File: src/rtl/package_settings.sv
// Shared widths, phase constants and the tag that rides alongside each
// operation through the shared phase unit.
package package_settings;

  localparam int SIZE_DATA = 16;
  // Phase scaling: full-scale +pi maps to 2^(SIZE_DATA-1), so pi/2 is a quarter turn.
  localparam logic signed [SIZE_DATA-1:0] PHASE_HALF_PI = 16'sh4000;
  localparam int TAG_CH_W = 8;

  typedef struct packed {
    logic                valid;
    logic [TAG_CH_W-1:0] channel;
    logic                zero_div;
    logic                q_sign;
    logic                q_zero;
  } phase_tag_t;

endpackage

File: src/rtl/rr_arbiter.sv
// Round-robin one-hot arbiter: search starts at the pointer and wraps,
// pointer moves just past the winner only when a grant is issued.
module rr_arbiter
  import package_settings::*;
#(
  parameter  int NUM_CH = 4,
  localparam int CH_W   = (NUM_CH > 1) ? $clog2(NUM_CH) : 1
) (
  input  logic              clk,
  input  logic              reset,
  input  logic              i_en,
  input  logic [NUM_CH-1:0] i_req,
  output logic [NUM_CH-1:0] o_grant,
  output logic [CH_W-1:0]   o_grant_idx,
  output logic              o_grant_vld
);

  logic [CH_W-1:0] r_ptr;

  function automatic logic [CH_W-1:0] wrap_idx(input logic [CH_W-1:0] base, input int off);
    int s;
    s = int'(base) + off;
    if (s >= NUM_CH) s = s - NUM_CH;
    return CH_W'(s);
  endfunction

  always_comb begin
    o_grant     = '0;
    o_grant_idx = '0;
    o_grant_vld = 1'b0;
    for (int i = 0; i < NUM_CH; i++) begin
      if (i_en && !o_grant_vld && i_req[wrap_idx(r_ptr, i)]) begin
        o_grant_vld                    = 1'b1;
        o_grant_idx                    = wrap_idx(r_ptr, i);
        o_grant[wrap_idx(r_ptr, i)]    = 1'b1;
      end
    end
  end

  always_ff @(posedge clk) begin
    if (reset) begin
      r_ptr <= '0;
    end else if (o_grant_vld) begin
      r_ptr <= wrap_idx(o_grant_idx, 1);
    end
  end

endmodule

File: src/rtl/phase_arbiter.sv
// Shares one fixed-latency phase unit among NUM_CH requesters; a tag pipeline
// tracks each issued operation so results return in order with their owner.
module phase_arbiter
  import package_settings::*;
#(
  parameter  int NUM_CH        = 4,
  parameter  int PHASE_LATENCY = 4,
  localparam int CH_W          = (NUM_CH > 1) ? $clog2(NUM_CH) : 1
) (
  input  logic                          clk,
  input  logic                          reset,
  input  logic                          hold,
  input  logic [NUM_CH-1:0]             req_valid,
  output logic [NUM_CH-1:0]             req_ready,
  input  logic [NUM_CH*SIZE_DATA-1:0]   req_i,
  input  logic [NUM_CH*SIZE_DATA-1:0]   req_q,
  output logic signed [SIZE_DATA-1:0]   core_i,
  output logic signed [SIZE_DATA-1:0]   core_q,
  output logic                          core_enable,
  input  logic signed [SIZE_DATA-1:0]   core_phase,
  output logic                          res_valid,
  output logic [CH_W-1:0]               res_channel,
  output logic signed [SIZE_DATA-1:0]   res_phase
);

  logic [NUM_CH-1:0]           w_grant;
  logic [CH_W-1:0]             w_grant_idx;
  logic                        w_accept;
  logic                        w_arb_en;
  logic signed [SIZE_DATA-1:0] w_sel_i;
  logic signed [SIZE_DATA-1:0] w_sel_q;
  phase_tag_t                  w_tag_in;
  phase_tag_t                  w_tag_out;
  phase_tag_t                  r_tag_p [PHASE_LATENCY+1];

  // I == 0 bypasses the core result: the angle is fixed by the sign of Q.
  function automatic logic signed [SIZE_DATA-1:0] resolve_phase(
    input phase_tag_t t, input logic signed [SIZE_DATA-1:0] p);
    if (!t.zero_div) return p;
    if (t.q_zero)    return '0;
    if (t.q_sign)    return -PHASE_HALF_PI;
    return PHASE_HALF_PI;
  endfunction

  assign w_arb_en  = !hold && !reset;
  assign req_ready = w_grant;

  rr_arbiter #(.NUM_CH(NUM_CH)) u_rr (
    .clk         (clk),
    .reset       (reset),
    .i_en        (w_arb_en),
    .i_req       (req_valid),
    .o_grant     (w_grant),
    .o_grant_idx (w_grant_idx),
    .o_grant_vld (w_accept)
  );

  always_comb begin
    w_sel_i = '0;
    w_sel_q = '0;
    for (int k = 0; k < NUM_CH; k++) begin
      if (w_grant[k]) begin
        w_sel_i = req_i[k*SIZE_DATA +: SIZE_DATA];
        w_sel_q = req_q[k*SIZE_DATA +: SIZE_DATA];
      end
    end
    w_tag_in          = '0;
    w_tag_in.valid    = w_accept;
    w_tag_in.channel  = TAG_CH_W'(w_grant_idx);
    w_tag_in.zero_div = (w_sel_i == '0);
    w_tag_in.q_sign   = w_sel_q[SIZE_DATA-1];
    w_tag_in.q_zero   = (w_sel_q == '0);
  end

  assign w_tag_out = r_tag_p[PHASE_LATENCY];

  if (CH_W < TAG_CH_W) begin : g_ch_pad
    logic w_unused_ch_bits;
    assign w_unused_ch_bits = |w_tag_out.channel[TAG_CH_W-1:CH_W];
  end

  // Stage p0: operands registered to the phase unit, tag enters the pipeline
  always_ff @(posedge clk) begin
    if (reset) begin
      core_enable <= 1'b0;
      core_i      <= '0;
      core_q      <= '0;
      for (int j = 0; j <= PHASE_LATENCY; j++) r_tag_p[j] <= '0;
    end else begin
      core_enable <= w_accept;
      if (w_accept) begin
        core_i <= w_sel_i;
        core_q <= w_sel_q;
      end
      r_tag_p[0] <= w_tag_in;
      for (int j = 1; j <= PHASE_LATENCY; j++) r_tag_p[j] <= r_tag_p[j-1];
    end
  end

  // Stage p(L+1): core result meets its tag and is resolved
  always_ff @(posedge clk) begin
    if (reset) begin
      res_valid   <= 1'b0;
      res_channel <= '0;
      res_phase   <= '0;
    end else begin
      res_valid <= w_tag_out.valid;
      if (w_tag_out.valid) begin
        res_channel <= CH_W'(w_tag_out.channel);
        res_phase   <= resolve_phase(w_tag_out, core_phase);
      end
    end
  end

endmodule
File: config.mk
export PLATFORM = asap7
export DESIGN_NAME = phase_arbiter
export DESIGN_NICKNAME = d
export VERILOG_FILES = /design/src/rtl/package_settings.sv /design/src/rtl/rr_arbiter.sv /design/src/rtl/phase_arbiter.sv
export SDC_FILE = /design/constraint.sdc
export NUM_CORES = 1
export LEC_CHECK = 0
export BUFFER_PORTS_ARGS = -buffer_cell BUFx2_ASAP7_75t_R
export CAP_MARGIN = 30
export CORE_ASPECT_RATIO = 0.75
export CORE_UTILIZATION = 54
export CORNER = BC
export CTS_BUF_LIST = BUFx4_ASAP7_75t_R BUFx8_ASAP7_75t_R
export DETAILED_ROUTE_END_ITERATION = 8
export PLACE_DENSITY = 0.93
export SLEW_MARGIN = 20
export SYNTH_ARGS = -nofsm -noshare
export SYNTH_HDL_FRONTEND = slang
export SYNTH_SLANG_ARGS = --single-unit
File: constraint.sdc
# times in ps, capacitances in fF
create_clock -name clk -period 770 [get_ports clk]
set_input_delay 154 -clock clk [delete_from_list [all_inputs] [get_ports clk]]
set_output_delay 154 -clock clk [all_outputs]
set_load 1 [all_outputs]
==> run summary <==
The flow ran to the end, and the final reports show no timing, DRC or antenna violations. The synthesized netlist devotes 19.2% of its cell area to simple gates. The floorplan step defined a die boundary enclosing 157 um2. Counting flops and latches in the post-synthesis netlist gives just over 80. The clock-pin slew on the worst setup and hold paths is 20 ps. The overall global routing resource usage is 11.7%. The buffer levels on the longest clock path is 2. Of the total power, the share spent switching nets is 34.0%. The average via count per standard cell came out at 7.34. The synthesized netlist cell count came out at 445. The count of vias placed by the detailed router came out at 5,161.

The max-capacitance violation count is 0. The critical path goes through BUFx2, NOR2x1, NAND2x1, OA222x2, AO22x1, AOI21x1, OA31x2, BUFx2. The number of nets still failing antenna checks after routing is 0. The iteration-0 DRC count of the detailed router came out at 147. Data on the critical path is required at its endpoint by just over 600 ps. The sequential share of power came out at 39.7%. The share of the synthesized area in compound gates (AO/OA/AOI/OAI) came out at between 30% and 40%. The overall power is about 570 uW. Once placement completed, the tool counted placed cells totaling 687. The summed negative setup slack over all endpoints is 0 ps. The number of global-route vias before repair is 4,884.

The final routed wire length divided by cell count came out at 2.20 um. The number of remaining DRC errors came out at 0. The worst path buffer plus inverter count came out at 2. The first global-routing pass estimated about 2.3 mm of wire. Timing would allow up to around 1800 MHz. The dominant delay contributor by cell family on the critical path is compound AO/OA/AOI/OAI gates. The placed instances occupy a cell area of 74.4 um2.

For this design the ratio of total power to cell area is 7470 nW/um2. The TritonCTS sink count came out at 83. The pin count of the biggest net entering global routing is 41. For this run, the leading register cell type out of synthesis is DFFHQNx1_ASAP7_75t_R. The mean instance size in the synthesized netlist is 0.134 um2. The wire-length estimate of the detail-placed layout is between 1 and 1.5 mm. The total number of yosys warnings came out at 2. The synthesis-to-finish area growth came out at 27.1%. The largest area contributor in the synthesized netlist is DFFHQNx1_ASAP7_75t_R. The worst-skew pair later-pin latency is 48 ps. The standard cell with the maximum stage delay on the critical path is OA31x2_ASAP7_75t_R.

The minimum clock period after layout came out at 562 ps. The number of buffers added to fix hold violations after cts is 0. The post-synthesis share of cell area spent on full adders, half adders and majority gates came out at 0%. The clock arrives with 3.09 ps of skew. TritonCTS built the clock tree.

The overall overflow remaining after global route is 0. By area, the combinational part of the netlist is dominated by compound AO/OA/AOI/OAI gates. For the pin with the worst max-slew slack, the measured transition is 213 ps. In this run, post-CTS repair resized a total of 0 instances.

The core area came out at 108 um2. The number of iterations in the first detailed-routing pass came out at 4. The data arrival time at the worst-slack endpoint came out at 408 ps. The width of the chip came out at between 10 and 15 um. The depth of the CTS H-tree is 3. The net switching power figure is 193 uW. Setup repair after global routing left no endpoint under its margin. Sequential elements use 40.4% of the synthesized area. The count of cells in the finished layout, fillers not included, comes to 703. The worst voltage drop across the vdd grid came out at approximately 1.6 mV.

The tightest min-delay check is of the reg2reg type. The internal reg-to-reg setup slack is 308 ps. Buffers inserted during clock tree synthesis total 9. STA classifies the critical path startpoint as a primary input. Of the cells placed in the final design, the portion with a size suffix greater than 1 is 47.6%.

The top-level I/O count came out at just over 200. The hold violation total from the final report came to 0. The proportion of synthesized flip-flops having asynchronous set or reset is 0%. The final layout net count is 783. In this run the worst path has a maximum fanout of 32. The longest individual stage delay on the worst path is 63 ps. The die is 11.1 um tall. The cell internal power dissipation is 375 uW.

Summing every instance area after synthesis gives 59.9 um2. The net count after synthesis came out at 596. The placer's final routability congestion estimate came out at just under 0.6.

Once layout is done, the placed cells without fillers occupy 76.1 um2. The number of setup buffers added after CTS came out at 0. The total of fill cells in the finished design is approximately 530. The category of the critical setup timing path is in2out. The share of total power in combinational logic came out at 42.2%. The most numerous cell type found on the critical path is BUFx2_ASAP7_75t_R. The cell leakage power came out at 43.2 nW. The clock network fraction of design power is 18.1%. The portion of the clock cycle consumed by the worst path in the final layout is about 73%. The xor and xnor area share after synthesis is 0%. CTS placed an instance of BUFx4_ASAP7_75t_R at the clock tree root.

Yosys attributes the largest share of cell area to DFFHQNx1_ASAP7_75t_R (40%), AO22x1_ASAP7_75t_R (9.9%), NOR2x1_ASAP7_75t_R (6.6%), OA21x2_ASAP7_75t_R (5.3%), AO221x1_ASAP7_75t_R (4.9%). The number of antenna repair diodes came out at 0. The synthesized netlist contains 36 unique library cells. Wires add up to approximately 1.5 mm. The final count of pins violating max slew is 0. The max-slew headroom at the worst pin came out at 33.3%.

The worst setup path is captured at a primary output. The initial cell density of the core is 55.5%. The number of placement rows is 33. The top cell type by area accounts for 40.4% of the synthesized area. The final setup violation count is 0. The count of input and output buffers came out at a little over 200.
==> cell families after synthesis <==
logic type      count (synthesis)
compound gates                143
simple gates                  125
buf+inv                        94
flops                          83
==> worst paths after layout <==
| path | start | endpoint | depth (start not counted) |
|---|---|---|---|
| setup reg to reg | u_rr.r_ptr[0]$_SDFFE_PP0P_ | r_tag_p[0][2]$_SDFF_PP0_ | 10 |
| hold / removal | r_tag_p[0][0]$_SDFF_PP0_ | r_tag_p[0][12]$_SDFF_PP0_ | 1 |
| setup / recovery | reset | req_ready[2] | 8 |
| hold reg to reg | r_tag_p[0][0]$_SDFF_PP0_ | r_tag_p[0][12]$_SDFF_PP0_ | 1 |
==> stage by stage <==
| stage | hold slack, ps | setup slack (ps) | utilization, % |
|---|---|---|---|
| after global routing | 31.1 | 203 | 70.6 |
| after CTS | 31.1 | 214 | 70.6 |
| final | 30.3 | 208 | 70.6 |
| after detailed placement | 31.1 | 214 | 69.0 |
| after global placement | 30.2 | 221 | 69.0 |
| after floorplan | 29.9 | 281 | - |
==> sequential cells by signal, summed over array words and instances (netlist names) <==
signal,cells
core_i,16
r_tag_p,30
res_channel,2
u_rr.r_ptr,2
core_q,16
res_valid,1
res_phase,16
==> layer usage <==
layer	track usage (%)	vias up	wire length, um
M1	-	1955	-
M2	25.5	2539	489
M3	21.4	521	643
M4	6.01	144	272
M5	4.91	2	139
M6	0	0	0
M7	0	-	0
==> synthesized netlist by cell type (4+ instances only) <==
cell	number
AND2x2_ASAP7_75t_R	21
AND3x1_ASAP7_75t_R	22
AND4x1_ASAP7_75t_R	4
AND5x1_ASAP7_75t_R	4
AO21x1_ASAP7_75t_R	8
AO221x1_ASAP7_75t_R	20
AO22x1_ASAP7_75t_R	45
AOI211x1_ASAP7_75t_R	4
AOI21x1_ASAP7_75t_R	4
AOI221x1_ASAP7_75t_R	8
BUFx2_ASAP7_75t_R	25
DFFHQNx1_ASAP7_75t_R	83
INVx1_ASAP7_75t_R	62
NAND2x1_ASAP7_75t_R	10
NOR2x1_ASAP7_75t_R	45
OA211x2_ASAP7_75t_R	10
OA21x2_ASAP7_75t_R	31
OR3x1_ASAP7_75t_R	6
OR4x1_ASAP7_75t_R	5
==> cell usage in the layout (no fill, tap or decap), types with 3 or more instances in the layout <==
master	Yosys	routed
BUFx2_ASAP7_75t_R	25	206
DFFHQNx1_ASAP7_75t_R	83	83
INVx1_ASAP7_75t_R	62	62
NOR2x1_ASAP7_75t_R	45	45
AO22x1_ASAP7_75t_R	45	45
OA21x2_ASAP7_75t_R	31	31
AND3x1_ASAP7_75t_R	22	22
AND2x2_ASAP7_75t_R	21	21
AO221x1_ASAP7_75t_R	20	20
NAND2x1_ASAP7_75t_R	10	10
OA211x2_ASAP7_75t_R	10	10
BUFx4_ASAP7_75t_R	0	9
AO21x1_ASAP7_75t_R	8	8
AOI221x1_ASAP7_75t_R	8	8
OR3x1_ASAP7_75t_R	6	6
OR4x1_ASAP7_75t_R	5	5
AOI21x1_ASAP7_75t_R	4	4
AND4x1_ASAP7_75t_R	4	4
AOI211x1_ASAP7_75t_R	4	4
AND5x1_ASAP7_75t_R	4	4
OR2x2_ASAP7_75t_R	3	3
OA31x2_ASAP7_75t_R	3	3
==> power by group through the flow <==
stage | combinational, mW | sequential, mW | clock (mW)
after floorplan | 0.188 | 0.226 | 0
after global placement | 0.234 | 0.232 | 0
after detailed placement | 0.238 | 0.232 | 0
after CTS | 0.239 | 0.226 | 0.103
after global routing | 0.250 | 0.227 | 0.107
final | 0.240 | 0.226 | 0.103
==> cell type report <==
type | count | area, um2 | share of cell area [%]
multi-input cells | 268 | 30.4 | 39.9
flip-flops and latches | 83 | 24.2 | 31.8
repair buffers | 207 | 15.1 | 19.9
inverters | 63 | 2.78 | 3.66
well taps | 66 | 1.92 | 2.53
clock buffers | 11 | 1.27 | 1.67
clock inverters | 5 | 0.437 | 0.575
Power figures use the tool's default switching activity.
